--- src/rtl/spart_pkg.sv ---
// spart_pkg: register map, status/ctrl bit positions and FSM state types shared by the SPART UART
package spart_pkg;
  localparam logic [1:0] ADDR_DATA = 2'b00;
  localparam logic [1:0] ADDR_STAT = 2'b01;
  localparam logic [1:0] ADDR_DIVL = 2'b10;
  localparam logic [1:0] ADDR_DIVH = 2'b11;
  localparam int ST_RDA = 0;
  localparam int ST_TBR = 1;
  localparam int ST_TX_IDLE = 2;
  localparam int ST_OVERRUN = 3;
  localparam int ST_FRAME_ERR = 4;
  localparam int ST_PARITY_ERR = 5;
  localparam int CTRL_PEN = 0;
  localparam int CTRL_PODD = 1;
  localparam int CTRL_TWO_STOP = 2;
  typedef enum logic [2:0] {TX_IDLE, TX_START, TX_DATA, TX_PARITY, TX_STOP} tx_state_e;
  typedef enum logic [2:0] {RX_IDLE, RX_START, RX_DATA, RX_PARITY, RX_STOP} rx_state_e;
endpackage

--- src/rtl/spart_fifo.sv ---
// spart_fifo: small synchronous FIFO; empty reads return zero, push on full is accepted only with a same-cycle pop
module spart_fifo #(
  parameter int WIDTH = 8,
  parameter int DEPTH = 4
) (
  input  logic             clk,
  input  logic             rst,
  input  logic             push,
  input  logic             pop,
  input  logic [WIDTH-1:0] din,
  output logic [WIDTH-1:0] dout,
  output logic             full,
  output logic             empty
);
  localparam int AW = $clog2(DEPTH);
  logic [WIDTH-1:0] mem [DEPTH];
  logic [AW-1:0] wp, rp;
  logic [AW:0] cnt;
  logic do_push, do_pop;
  assign full = cnt == (AW+1)'(DEPTH);
  assign empty = cnt == '0;
  assign do_push = push && (!full || pop);
  assign do_pop = pop && !empty;
  assign dout = empty ? '0 : mem[rp];
  always_ff @(posedge clk or negedge rst)
    if (!rst) begin
      mem <= '{default: '0};
      wp <= '0;
      rp <= '0;
      cnt <= '0;
    end else begin
      if (do_push) mem[wp] <= din;
      if (do_push) wp <= wp + AW'(1);
      if (do_pop) rp <= rp + AW'(1);
      cnt <= cnt + {{AW{1'b0}}, do_push} - {{AW{1'b0}}, do_pop};
    end
endmodule

--- src/rtl/spart_fifo_uart.sv ---
// spart_fifo_uart: memory-mapped UART with TX/RX FIFOs, programmable divisor, parity and stop bits
module spart_fifo_uart
  import spart_pkg::*;
#(
  parameter int          DATA_W     = 8,
  parameter int          TX_DEPTH   = 4,
  parameter int          RX_DEPTH   = 4,
  parameter int          OVERSAMPLE = 16,
  parameter logic [15:0] DIV_RST    = 16'd325
) (
  input  logic       clk,
  input  logic       rst,
  input  logic       iocs,
  input  logic       iorw,
  input  logic [1:0] ioaddr,
  input  logic [7:0] data_in,
  output logic [7:0] data_out,
  output logic       rda,
  output logic       tbr,
  output logic       txd,
  input  logic       rxd
);
  localparam int CW = $clog2(OVERSAMPLE);
  localparam logic [CW-1:0] OS_LAST = CW'(OVERSAMPLE - 1);
  localparam logic [CW-1:0] OS_HALF = CW'(OVERSAMPLE / 2 - 1);
  localparam logic [2:0] BIT_LAST = 3'(DATA_W - 1);
  logic rd, wr, stat_rd, tick;
  logic [2:0] ctrl;
  logic [15:0] div, bcnt;
  logic [7:0] div_lo, status, rx_dout, rx_din;
  logic overrun, frame_err, parity_err, tx_idle;
  assign rd = iocs & iorw;
  assign wr = iocs & ~iorw;
  assign stat_rd = rd && ioaddr == ADDR_STAT;
  assign tick = bcnt == '0;
  // A divisor-high write commits the full value and restarts the tick phase
  always_ff @(posedge clk or negedge rst)
    if (!rst) begin
      ctrl <= '0;
      div <= DIV_RST;
      div_lo <= '0;
      bcnt <= DIV_RST;
    end else begin
      if (wr && ioaddr == ADDR_STAT) ctrl <= data_in[2:0];
      if (wr && ioaddr == ADDR_DIVL) div_lo <= data_in;
      if (wr && ioaddr == ADDR_DIVH) div <= {data_in, div_lo};
      bcnt <= (wr && ioaddr == ADDR_DIVH) ? {data_in, div_lo} : tick ? div : bcnt - 16'd1;
    end
  logic tx_push, tx_pop, tx_full, tx_empty, tx_end, tx_last_stop;
  logic [DATA_W-1:0] tx_dout, tx_sh;
  tx_state_e tx_st;
  logic [CW-1:0] tx_cnt;
  logic [2:0] tx_bit;
  logic tx_par, tx_pen, tx_two, tx_stop2;
  assign tx_push = wr && ioaddr == ADDR_DATA;
  spart_fifo #(.WIDTH(DATA_W), .DEPTH(TX_DEPTH)) u_tx_fifo (
    .clk(clk), .rst(rst), .push(tx_push), .pop(tx_pop), .din(data_in[DATA_W-1:0]),
    .dout(tx_dout), .full(tx_full), .empty(tx_empty)
  );
  assign tx_end = tick && tx_cnt == OS_LAST;
  assign tx_last_stop = tx_st == TX_STOP && tx_end && (!tx_two || tx_stop2);
  assign tx_pop = !tx_empty && ((tick && tx_st == TX_IDLE) || tx_last_stop);
  assign tx_idle = tx_st == TX_IDLE && tx_empty;
  // Frame settings are latched at the pop so ctrl writes only affect the next frame
  always_ff @(posedge clk or negedge rst)
    if (!rst) begin
      tx_st <= TX_IDLE;
      txd <= 1'b1;
      tx_cnt <= '0;
      tx_bit <= '0;
      tx_sh <= '0;
      tx_par <= 1'b0;
      tx_pen <= 1'b0;
      tx_two <= 1'b0;
      tx_stop2 <= 1'b0;
    end else if (tx_pop) begin
      tx_st <= TX_START;
      txd <= 1'b0;
      tx_cnt <= '0;
      tx_sh <= tx_dout;
      tx_par <= ^tx_dout ^ ctrl[CTRL_PODD];
      tx_pen <= ctrl[CTRL_PEN];
      tx_two <= ctrl[CTRL_TWO_STOP];
    end else if (tx_last_stop) begin
      tx_st <= TX_IDLE;
    end else if (tick && tx_st != TX_IDLE) begin
      tx_cnt <= tx_end ? '0 : tx_cnt + CW'(1);
      if (tx_end)
        case (tx_st)
          TX_START: begin
            tx_st <= TX_DATA;
            txd <= tx_sh[0];
            tx_bit <= '0;
          end
          TX_DATA: begin
            if (tx_bit == BIT_LAST) begin
              tx_st <= tx_pen ? TX_PARITY : TX_STOP;
              txd <= tx_pen ? tx_par : 1'b1;
              tx_stop2 <= 1'b0;
            end else begin
              tx_sh <= tx_sh >> 1;
              txd <= tx_sh[1];
              tx_bit <= tx_bit + 3'd1;
            end
          end
          TX_PARITY: begin
            tx_st <= TX_STOP;
            txd <= 1'b1;
            tx_stop2 <= 1'b0;
          end
          default: tx_stop2 <= 1'b1;
        endcase
    end
  logic rx_s1, rx_s2, rx_prev, rx_samp, rx_done, rx_push, rx_pop, rx_full, rx_empty, par_bad;
  rx_state_e rx_st;
  logic [CW-1:0] rx_cnt;
  logic [2:0] rx_bit;
  logic [DATA_W-1:0] rx_sh;
  logic rx_pen, rx_odd;
  assign rx_samp = tick && rx_cnt == (rx_st == RX_START ? OS_HALF : OS_LAST);
  assign rx_done = rx_samp && rx_st == RX_STOP;
  assign rx_push = rx_done && !rx_full;
  assign rx_pop = rd && ioaddr == ADDR_DATA;
  assign rx_din = 8'(rx_sh);
  assign par_bad = rx_samp && rx_st == RX_PARITY && (rx_s2 != (^rx_sh ^ rx_odd));
  spart_fifo #(.WIDTH(8), .DEPTH(RX_DEPTH)) u_rx_fifo (
    .clk(clk), .rst(rst), .push(rx_push), .pop(rx_pop), .din(rx_din),
    .dout(rx_dout), .full(rx_full), .empty(rx_empty)
  );
  // Start-bit sample at half a bit rejects glitches; later samples land mid-bit
  always_ff @(posedge clk or negedge rst)
    if (!rst) begin
      rx_s1 <= 1'b1;
      rx_s2 <= 1'b1;
      rx_prev <= 1'b1;
      rx_st <= RX_IDLE;
      rx_cnt <= '0;
      rx_bit <= '0;
      rx_sh <= '0;
      rx_pen <= 1'b0;
      rx_odd <= 1'b0;
    end else begin
      rx_s1 <= rxd;
      rx_s2 <= rx_s1;
      rx_prev <= rx_s2;
      if (rx_st == RX_IDLE) begin
        if (rx_prev && !rx_s2) begin
          rx_st <= RX_START;
          rx_cnt <= '0;
          rx_pen <= ctrl[CTRL_PEN];
          rx_odd <= ctrl[CTRL_PODD];
        end
      end else if (tick) begin
        rx_cnt <= rx_samp ? '0 : rx_cnt + CW'(1);
        if (rx_samp)
          case (rx_st)
            RX_START: begin
              rx_st <= rx_s2 ? RX_IDLE : RX_DATA;
              rx_bit <= '0;
            end
            RX_DATA: begin
              rx_sh <= {rx_s2, rx_sh[DATA_W-1:1]};
              rx_bit <= rx_bit + 3'd1;
              if (rx_bit == BIT_LAST) rx_st <= rx_pen ? RX_PARITY : RX_STOP;
            end
            RX_PARITY: rx_st <= RX_STOP;
            default: rx_st <= RX_IDLE;
          endcase
      end
    end
  always_ff @(posedge clk or negedge rst)
    if (!rst) begin
      overrun <= 1'b0;
      frame_err <= 1'b0;
      parity_err <= 1'b0;
    end else begin
      overrun <= (overrun & ~stat_rd) | (rx_done & rx_full);
      frame_err <= (frame_err & ~stat_rd) | (rx_done & ~rx_s2);
      parity_err <= (parity_err & ~stat_rd) | par_bad;
    end
  assign rda = !rx_empty;
  assign tbr = !tx_full;
  always_comb begin
    status = '0;
    status[ST_RDA] = rda;
    status[ST_TBR] = tbr;
    status[ST_TX_IDLE] = tx_idle;
    status[ST_OVERRUN] = overrun;
    status[ST_FRAME_ERR] = frame_err;
    status[ST_PARITY_ERR] = parity_err;
  end
  assign data_out = !rd ? '0 : ioaddr == ADDR_DATA ? rx_dout : ioaddr == ADDR_STAT ? status :
                    ioaddr == ADDR_DIVL ? div[7:0] : div[15:8];
endmodule

--- config.mk ---
export PLATFORM = asap7
export DESIGN_NAME = spart_fifo_uart
export DESIGN_NICKNAME = d
export VERILOG_FILES = /design/src/rtl/spart_pkg.sv /design/src/rtl/spart_fifo.sv /design/src/rtl/spart_fifo_uart.sv
export SDC_FILE = /design/constraint.sdc
export NUM_CORES = 1
export LEC_CHECK = 0
export BUFFER_PORTS_ARGS = -buffer_cell BUFx3_ASAP7_75t_R
export CORE_AREA = 0.5 0.5 14.8 18.5
export CORNER = BC
export DETAILED_ROUTE_END_ITERATION = 16
export DIE_AREA = 0 0 15.3 19
export MAX_ROUTING_LAYER = M5
export PLACE_DENSITY_LB_ADDON = 0.25
export SLEW_MARGIN = 20
export SYNTH_ARGS = -nofsm -noshare
export SYNTH_HDL_FRONTEND = slang
export SYNTH_HIERARCHICAL = 1
export SYNTH_MINIMUM_KEEP_SIZE = 0
export SYNTH_SLANG_ARGS = --single-unit
--- constraint.sdc ---
# times in ps, capacitances in fF
create_clock -name clk -period 434 [get_ports clk]
set_input_delay 108.5 -clock clk [delete_from_list [all_inputs] [get_ports clk]]
set_output_delay 108.5 -clock clk [all_outputs]
set_load 0.5 [all_outputs]
==> flow_summary.json, run 1 <==
{
  "status": "finished clean",
  "ys_ff_latch": 170,
  "cp-end-kind": "primary output",
  "async_flop_share_pct": 100,
  "path_delay_family": "buffers and inverters",
  "fmax_ghz": 2.45,
  "synth_comb_area_leader": "compound AO/OA/AOI/OAI gates",
  "rsz0062_at_grt": "no",
  "cp_max_fo": 10,
  "nNetsFinal": 1153,
  "cpPeakStageDelay_ps": 61,
  "yosysUniqueCellTypes": 44,
  "dieArea_um2": 291,
  "whs_ps": 33.1,
  "via_per_inst": 7.26,
  "setup_viol": 0,
  "io_pins": 26,
  "maxCapViolCount": 0,
  "cts_setup_buffers": 0,
  "grt.overflow.total": 0,
  "hold_buffers": 0,
  "start_kind": "flop",
  "grt_pass1_wl_um": 4240,
  "grt_pass1_vias": 8378,
  "maxSlewHeadroom_pct": 47.3,
  "wl_per_cell_um": 2.10,
  "syn2layout_area_growth_pct": 10.9,
  "synth_area_leader_cell": "DFFASRHQNx1",
  "num_rows": 66,
  "finalWeightedCongestion": 0.641,
  "synthSimpleGateAreaFrac_pct": 19.6,
  "worst_ep_arrival_time_ps": 300,
  "clockBufferDepth": 2,
  "wl_um": 2680,
  "grt_max_degree": 49,
  "insertedDiodeCount": 0,
  "finalCritPeriodShare_pct": 94.1,
  "slew_viol_final": 0,
  "first_pass_iters": 4,
  "synth_xor_area_share_pct": 5.31,
  "hold_path.class": "reg -> reg",
  "postCtsResizedCells": 0,
  "cts-root-buf": "BUFx4",
  "path_buf_inv": 3,
  "required_ps": 326,
  "dpl.hpwl_um": 1900,
  "clkTransAtPathRegs_ps": 13,
  "synthTopCellsByCount": "170 x DFFASRHQNx1, 129 x NAND2x1, 118 x OA21x2",
  "ys_warn_count": 34,
  "die_h_um": 19,
  "start_util_pct": 55.9,
  "vias": 9290,
  "yosysTopAreaCellShare_pct": 45.4,
  "drt_iter0_drc": 305,
  "syn_area_um2": 142,
  "worstPathCellList": "NAND3x1 > INVx1 > INVx1 > OR3x1 > OA211x2 > NOR2x1 > BUFx3",
  "worst-setup-path-type": "reg -> out",
  "coreArea_um2": 254,
  "synth_cells": 967,
  "grt_usage_pct": 15.0,
  "cp-startpoint": "u_tx_fifo/cnt[1]",
  "synth-compound-area-share_pct": 22.9,
  "cts_tree": "built",
  "route.detailed.drc": 0,
  "period_minus_slack_ps": 408,
  "synth-adder-area-share_pct": 0.287,
  "yosysMostFrequentCell": "DFFASRHQNx1",
  "port_buffers": 25,
  "cts.sinks": 170,
  "hold_viol": 0,
  "power.total_uw": 2140,
  "powerDensity_nw_per_um2": 13600,
  "finClkSkew_ps": 6.14,
  "crit_top_cell": "INVx1",
  "fp.dieW_um": 15.3,
  "ys_seq_area_share_pct": 45.4,
  "reg2reg_from": "bcnt[0]",
  "tightest_slew_ps": 169,
  "synth_ff_type": "DFFASRHQNx1",
  "irDropWorstVdd_v": 0.00479,
  "htreeDepth": 4,
  "fin_tns_setup_ps": 0,
  "worst_hold_startpoint": "rx_s1",
  "insertion_delay_ps": 65,
  "synth_area_leaders": "DFFASRHQNx1 45%, OA21x2 8.5%, NAND2x1 7.9%, XNOR2x2 4.1%, OA211x2 3.9%",
  "p_leak_uw": 0.0825,
  "drive_above_1_share_pct": 30.4,
  "ant_nets": 0,
  "syn_avg_cell_area_um2": 0.147,
  "crit_path_top_delay_cell": "DFFASRHQNx1",
  "cts_buffers": 17
}
-- metal layers --
metal  vias to the layer above  routed length (um)  GRT usage (%)
M5                           0                  65           2.89
M2                        5288                 962           26.9
M3                         510                1440           24.5
M6                           0                   0              -
M7                           -                   0              -
M1                        3450                   -              -
M4                          42                 212           2.04
-- final timing paths --
| path | endpoint | cells after the start | slack [ps] |
|---|---|---|---|
| min in group asynchronous | div[4] | 1 | 58 |
| worst min-delay path | rx_s2 | 1 | 33 |
| worst max register to register | u_tx_fifo/mem[25] | 9 | 66 |
| max in group asynchronous | rx_s2 | 2 | 288 |
| worst max-delay path | data_out[2] | 7 | 26 |
| worst min register to register | rx_s2 | 1 | 33 |
-- registers in the layout (all words and copies together), names as in the netlist, 2 cells and up --
name / cells
u_rx_fifo/mem: 32
u_tx_fifo/mem: 32
bcnt: 16
div: 16
div_lo: 8
rx_din: 8
tx_sh: 8
rx_cnt: 4
tx_cnt: 4
ctrl: 3
rx_bit: 3
rx_st: 3
tx_bit: 3
tx_st: 3
u_rx_fifo/cnt: 3
u_tx_fifo/cnt: 3
u_rx_fifo/rp: 2
u_rx_fifo/wp: 2
u_tx_fifo/rp: 2
u_tx_fifo/wp: 2
-- cell usage in the layout (no fill, tap or decap), types with 18 or more instances in the layout --
cell type    instances
AOI21x1             25
AND4x1              21
NOR2x1              23
TIEHIx1            170
AND2x2              18
NAND2x1            129
OA211x2             48
AO21x1              40
OA21x2             118
BUFx3               32
XNOR2x2             36
DFFASRHQNx1        170
INVx1              113
AND3x1              34
-- power by group --
group | leakage (uW) | switching [uW] | internal, uW
Combinational | 0.0588 | 343 | 491
Clock | 0.00474 | 220 | 309
Sequential | 0.0189 | 142 | 632
-- worst reg2reg max path: stages, from the launching register on --
cell and delay, ps:
DFFASRHQNx1 54, AND5x2 46, NAND3x1 19, OR3x2 49, OR3x2 43, INVx3 23, NOR2x2 23, AO21x1 53
NAND2x1 26, OA21x2 18
-- area by class of cell --
type | count | area, um^2
Multi-Input combinational cell | 628 | 68.3
Clock inverter | 4 | 0.350
Timing Repair Buffer | 35 | 3.24
Tap cell | 132 | 3.85
Tie cell | 170 | 7.44
Clock buffer | 27 | 4.87
Fill cell | 1312 | 96.5
Inverter | 114 | 5.02
Sequential cell | 170 | 64.4
-- cell families after synthesis --
logic type | after synthesis
adders and majority gates | 2
xor gates and xnor gates | 47
DFF | 170
buffers and inverters | 166
AOI/OAI and AO/OA | 289
and+or+nand+nor | 290
other | 3
-- stage by stage --
step,cells,utilization (%),instance area (um^2),setup WS (ps)
final,1280,62.0,158,25.8
after global routing,1280,62.0,158,11.5
after global placement,1249,59.9,152,82.3
after CTS,1280,62.0,158,25.3
after floorplan,1134,-,149,91.0
after detailed placement,1249,59.9,152,76.5
Note: power is estimated with default switching activity, not from simulation.
==> run 2, diff against run 1 <==
--- a/config.mk
+++ b/config.mk
@@ -5,11 +5,12 @@
 export SDC_FILE = /design/constraint.sdc
 export NUM_CORES = 1
 export LEC_CHECK = 0
+export ABC_AREA = 1
 export BUFFER_PORTS_ARGS = -buffer_cell BUFx3_ASAP7_75t_R
-export CORE_AREA = 0.5 0.5 14.8 18.5
+export CORE_AREA = 0.5 0.5 14.9 18.7
 export CORNER = BC
 export DETAILED_ROUTE_END_ITERATION = 16
-export DIE_AREA = 0 0 15.3 19
+export DIE_AREA = 0 0 15.4 19.2
 export MAX_ROUTING_LAYER = M5
 export PLACE_DENSITY_LB_ADDON = 0.25
 export SLEW_MARGIN = 20
==> run 2 against run 1 <==
Worst hold slack gained 0.63 ps; utilization grew 0.59 points; total power grew 5.3%; die area grew 1.7%; highest routed layer unchanged; combinational power grew 8.3%; critical path type unchanged; count of clock-buffer cells in the layout shrank 4.
==> flow_summary.json, run 2 <==
{
  "status": "finished clean",
  "via_per_inst": 6.99,
  "ys_warn_count": 34,
  "htreeDepth": 4,
  "num_rows": 67,
  "coreArea_um2": 259,
  "synth_area_leaders": "DFFASRHQNx1 44%, AO21x1 11%, NOR2x1 7.2%, OAI21x1 5.4%, AOI21x1 4.4%",
  "drive_above_1_share_pct": 15.9,
  "start_util_pct": 56.0,
  "cts_buffers": 17,
  "cts_tree": "built",
  "mostFrequentLayoutCell": "AO21x1",
  "rsz0062_at_grt": "no",
  "ys_seq_area_share_pct": 44.4,
  "synth_ff_type": "DFFASRHQNx1",
  "cp-end-kind": "primary output",
  "yosysUniqueCellTypes": 35,
  "clkTransAtPathRegs_ps": 13,
  "hold_viol": 0,
  "reg2reg_depth": 11,
  "most-common-layout-cells": "175 x AO21x1, 170 x DFFASRHQNx1, 170 x TIEHIx1, 142 x INVx1, 120 x NOR2x1",
  "insertedDiodeCount": 0,
  "timing.rr.end": "u_rx_fifo/mem[12]",
  "cts_setup_buffers": 0,
  "grt_max_degree": 51,
  "postCtsResizedCells": 0,
  "nNetsFinal": 1251,
  "synth_cells": 1043,
  "worst-setup-path-type": "reg -> out",
  "clockBufferDepth": 2,
  "crit_end": "data_out[7]",
  "grt_pass1_vias": 8972,
  "finalCritPeriodShare_pct": 89.3,
  "hold_path.class": "reg -> reg",
  "fin_tns_setup_ps": 0,
  "dieArea_um2": 296,
  "syn_area_um2": 145,
  "fin_area_um2": 162,
  "cp-startpoint": "u_rx_fifo/rp[1]",
  "rrSetupSlack_ps": 78,
  "port_buffers": 25,
  "p_leak_uw": 0.0807,
  "async_flop_share_pct": 100,
  "finClkSkew_ps": 4.44,
  "wl_um": 2820,
  "setup_viol": 0,
  "start_kind": "flop",
  "ant_nets": 0,
  "detail_route.wirelength.m2_um": 958,
  "m3_length_um": 1630,
  "cp_max_fo": 17,
  "slew_viol_final": 0,
  "worst_ep_arrival_time_ps": 279,
  "yosysTopAreaCellShare_pct": 44.4,
  "fp.dieW_um": 15.4,
  "cts.sinks": 170,
  "dpl.hpwl_um": 2090,
  "hold_buffers": 0,
  "grt.overflow.total": 0,
  "m4_length_um": 199,
  "first_pass_iters": 4,
  "insertion_delay_ps": 63,
  "dpl-instance-area_um2": 157,
  "grt_usage_pct": 15.6,
  "grt_pass1_wl_um": 4550,
  "powerDensity_nw_per_um2": 13900,
  "finish.utilization_pct": 62.6,
  "required_ps": 326,
  "ys_ff_latch": 170,
  "reg2reg_from": "rx_st[0]",
  "reg.largest.list": "u_rx_fifo/mem: 32 flops, u_tx_fifo/mem: 32 flops",
  "tightest_slew_ps": 137,
  "vias": 9654,
  "syn_avg_cell_area_um2": 0.139,
  "route.detailed.drc": 0,
  "die_h_um": 19.2,
  "io_pins": 26,
  "synthTopCellsByCount": "175 x AO21x1, 170 x DFFASRHQNx1, 142 x INVx1",
  "synth_area_leader_cell": "DFFASRHQNx1",
  "period_minus_slack_ps": 388,
  "yosysMostFrequentCell": "AO21x1",
  "maxSlewHeadroom_pct": 57.2,
  "wl_per_cell_um": 2.04,
  "fmax_ghz": 2.58,
  "maxCapViolCount": 0,
  "syn2layout_area_growth_pct": 11.7,
  "drt_iter0_drc": 225,
  "irDropWorstVdd_v": 0.00434,
  "finalWeightedCongestion": 0.611,
  "cts-root-buf": "BUFx4"
}
-- run 2: cell count changes in the layout (fill, tap and decap cells not counted), moves of 29 or more --
cell and delta:
AOI21x1 +30, OA211x2 -41, XNOR2x2 -33, AO21x1 +135, INVx1 +29, NAND2x1 -64, OAI21x1 +60, OA21x2 -80
NOR2x1 +97
-- run 2: area by class of cell --
type | count | area [um^2]
Inverter | 145 | 6.43
Fill cell | 1401 | 96.8
Sequential cell | 170 | 64.4
Tie cell | 170 | 7.44
Clock inverter | 9 | 0.729
Clock buffer | 23 | 4.43
Timing Repair Buffer | 42 | 3.73
Tap cell | 134 | 3.91
Multi-Input combinational cell | 688 | 70.9
-- run 2: stage by stage --
step,instances,power (uW),hold slack (ps),setup slack [ps]
after detailed placement,1349,1730,33.6,61.1
after global placement,1349,1720,32.4,61.7
after global routing,1381,2320,34.6,33.0
after CTS,1381,2250,33.9,40.9
final,1381,2250,33.7,46.5
after floorplan,1210,1620,30.8,79.9
-- run 2: worst min-delay path by stage --
stage / start / to / slack, ps / cells after the start
floorplan: rx_s1 / rx_s2 / 31 / 1
global placement: rx_s1 / rx_s2 / 32 / 1
detailed placement: rx_s1 / rx_s2 / 34 / 1
CTS: rx_s1 / rx_s2 / 34 / 1
global route: rx_s1 / rx_s2 / 35 / 1
finish: rx_s1 / rx_s2 / 34 / 1
-- run 2: worst max-delay path: stages (launching register included) --
cell and delay, ps:
DFFASRHQNx1 39, BUFx3 23, INVx1 41, AO21x1 28, AO21x1 17, AOI21x1 9, AO22x1 19, AO21x1 12
AND2x2 15, BUFx3 12
-- run 2: cells by family (layout without fill, tap and decap cells) --
group | count (synthesis) | count (layout) | share of synthesized area (%)
compound gates | 365 | 365 | 25.9
simple gates | 282 | 282 | 18.4
buf+inv | 182 | 219 | 6.59
flops | 170 | 170 | 44.4
xor+xnor | 39 | 39 | 4.31
other cells | 3 | 170 | 0.0905
fa+ha+maj | 2 | 2 | 0.281
-- run 2: layer usage --
metal	track usage (%)	up-vias	share of wire, %
M7	-	-	0
M6	-	0	0
M5	2.27	0	1.4
M4	2.11	44	7.0
M3	28.0	470	58
M2	25.6	5509	34
M1	-	3631	-
-- run 2: report_power, final --
group	total, uW	internal, uW	leakage [uW]	switching, uW
combinational	902	436	0.0562	465
sequential	821	689	0.0198	132
clock	525	293	0.00469	232
==> run 3, diff against run 2 <==
--- a/config.mk
+++ b/config.mk
@@ -7,10 +7,12 @@
 export LEC_CHECK = 0
 export ABC_AREA = 1
 export BUFFER_PORTS_ARGS = -buffer_cell BUFx3_ASAP7_75t_R
-export CORE_AREA = 0.5 0.5 14.9 18.7
+export CELL_PAD_IN_SITES_DETAIL_PLACEMENT = 0
+export CELL_PAD_IN_SITES_GLOBAL_PLACEMENT = 2
+export CORE_AREA = 0.5 0.5 16.9 21.2
 export CORNER = BC
 export DETAILED_ROUTE_END_ITERATION = 16
-export DIE_AREA = 0 0 15.4 19.2
+export DIE_AREA = 0 0 17.4 21.7
 export MAX_ROUTING_LAYER = M5
 export PLACE_DENSITY_LB_ADDON = 0.25
 export SLEW_MARGIN = 20
==> constraint.sdc (replaced) <==
# times in ps, capacitances in fF
create_clock -name clk -period 434 [get_ports clk]
set_input_delay 108.5 -clock clk [delete_from_list [all_inputs] [get_ports clk]]
set_output_delay 108.5 -clock clk [all_outputs]
set_load 2 [all_outputs]
==> run 3 against run 2 <==
Utilization shrank 14 points; fmax rose by 1.3%; final cell count is 1.2% higher; non-clock buffer count shrank 1; sequential power about the same; clock skew rose by 0.22 ps; critical path type unchanged; largest cell class unchanged; largest power group unchanged.
==> flow_summary.json, run 3 (synthesis results as in run 2) <==
{
  "via_per_inst": 6.78,
  "status": "finished clean",
  "start_kind": "flop",
  "cts_buffers": 17,
  "worst-setup-path-type": "reg -> out",
  "grt_pass1_wl_um": 4820,
  "start_util_pct": 43.3,
  "cts.sinks": 170,
  "htreeDepth": 4,
  "drt_iter0_drc": 204,
  "fin_tns_setup_ps": 0,
  "insertion_delay_ps": 65,
  "slew_viol_final": 0,
  "irDropWorstVdd_v": 0.00724,
  "postCtsResizedCells": 0,
  "setup_ws_ps": 51.5,
  "fmax_ghz": 2.61,
  "rsz0062_at_grt": "no",
  "cts_tree": "built",
  "grt_max_degree": 63,
  "cp-end-kind": "primary output",
  "worst_ep_arrival_time_ps": 274,
  "fp.dieW_um": 17.4,
  "cts-root-buf": "BUFx4",
  "coreArea_um2": 335,
  "clkTransAtPathRegs_ps": 13,
  "p_leak_uw": 0.0812,
  "nNetsFinal": 1250,
  "drive_above_1_share_pct": 15.8,
  "powerDensity_nw_per_um2": 14100,
  "finClkSkew_ps": 4.66,
  "period_minus_slack_ps": 382,
  "maxCapViolCount": 0,
  "grt_usage_pct": 13.3,
  "most-common-layout-cells": "175 x AO21x1, 170 x DFFASRHQNx1, 170 x TIEHIx1, 142 x INVx1, 120 x NOR2x1",
  "hold_buffers": 0,
  "dieArea_um2": 378,
  "pre_cts_ws_ps": 55.8,
  "grt_pass1_vias": 8774,
  "cts_setup_buffers": 0,
  "hold_viol": 0,
  "num_rows": 76,
  "setup_viol": 0,
  "port_buffers": 25,
  "required_ps": 326,
  "grt.overflow.total": 0,
  "ant_nets": 0,
  "tightest_slew_ps": 317,
  "die_h_um": 21.7,
  "first_pass_iters": 4,
  "hold_path.class": "reg -> reg",
  "mostFrequentLayoutCell": "AO21x1",
  "cp_max_fo": 18,
  "syn2layout_area_growth_pct": 12.4,
  "dpl.hpwl_um": 2290,
  "clockBufferDepth": 2,
  "finish.utilization_pct": 48.7,
  "reg.largest.list": "u_rx_fifo/mem: 32 flops, u_tx_fifo/mem: 32 flops",
  "finalWeightedCongestion": 0.595,
  "vias": 9480,
  "insertedDiodeCount": 0,
  "io_pins": 26,
  "finalCritPeriodShare_pct": 88.1,
  "wl_per_cell_um": 2.23,
  "wl_um": 3120,
  "maxSlewHeadroom_pct": 1.04,
  "route.detailed.drc": 0
}
==> run 3: path summary, 6_finish.rpt <==
path                       slack [ps]  depth (start not counted)                 to              from
max                                52                          6        data_out[2]  u_tx_fifo/cnt[1]
min                                32                          1              rx_s2             rx_s1
max reg2reg                        78                         11  u_rx_fifo/mem[24]          rx_st[0]
min reg2reg                        32                          1              rx_s2             rx_s1
max in group asynchronous         229                          1                txd               rst
min in group asynchronous          47                          1          rx_din[5]               rst
==> run 3: critical path, stage by stage (launching register included) <==
cell and delay [ps]:
DFFASRHQNx1 62, NAND2x2 20, NOR2x2 42, AND3x1 24, OR3x1 20, OA211x2 26
BUFx3 15
==> run 3: cell type report <==
cell class                 count  area (um^2)
fill                        1832          172
tie                          170         7.44
sequential                   170         64.4
timing repair buffer          41         3.66
clock inverter                 9         1.08
inverter                     145         6.43
multi-input combinational    688         70.9
tap                          152         4.43
clock buffer                  23         4.71
==> run 3: per-stage QoR <==
step	hold WS (ps)	cell area [um^2]	power, uW	instances
floorplan	30.8	152	1620	1210
global placement	30.9	157	1740	1366
detailed placement	31.3	157	1740	1366
CTS	31.6	163	2310	1398
global route	33.0	163	2370	1398
finish	31.9	163	2290	1398
==> run 3: per-layer routing <==
metal,track usage [%],up-vias,wire length [um]
M4,2.22,30,156
M5,1.79,0,33
M7,-,-,0
M1,-,3629,-
M3,23.1,319,1770
M6,-,0,0
M2,22.4,5502,1160
==> run 3: power breakdown <==
part | total (uW) | switching, uW | leakage, uW | internal [uW]
clock | 567 | 247 | 0.00517 | 320
combinational | 905 | 468 | 0.0561 | 436
sequential | 823 | 133 | 0.0198 | 689
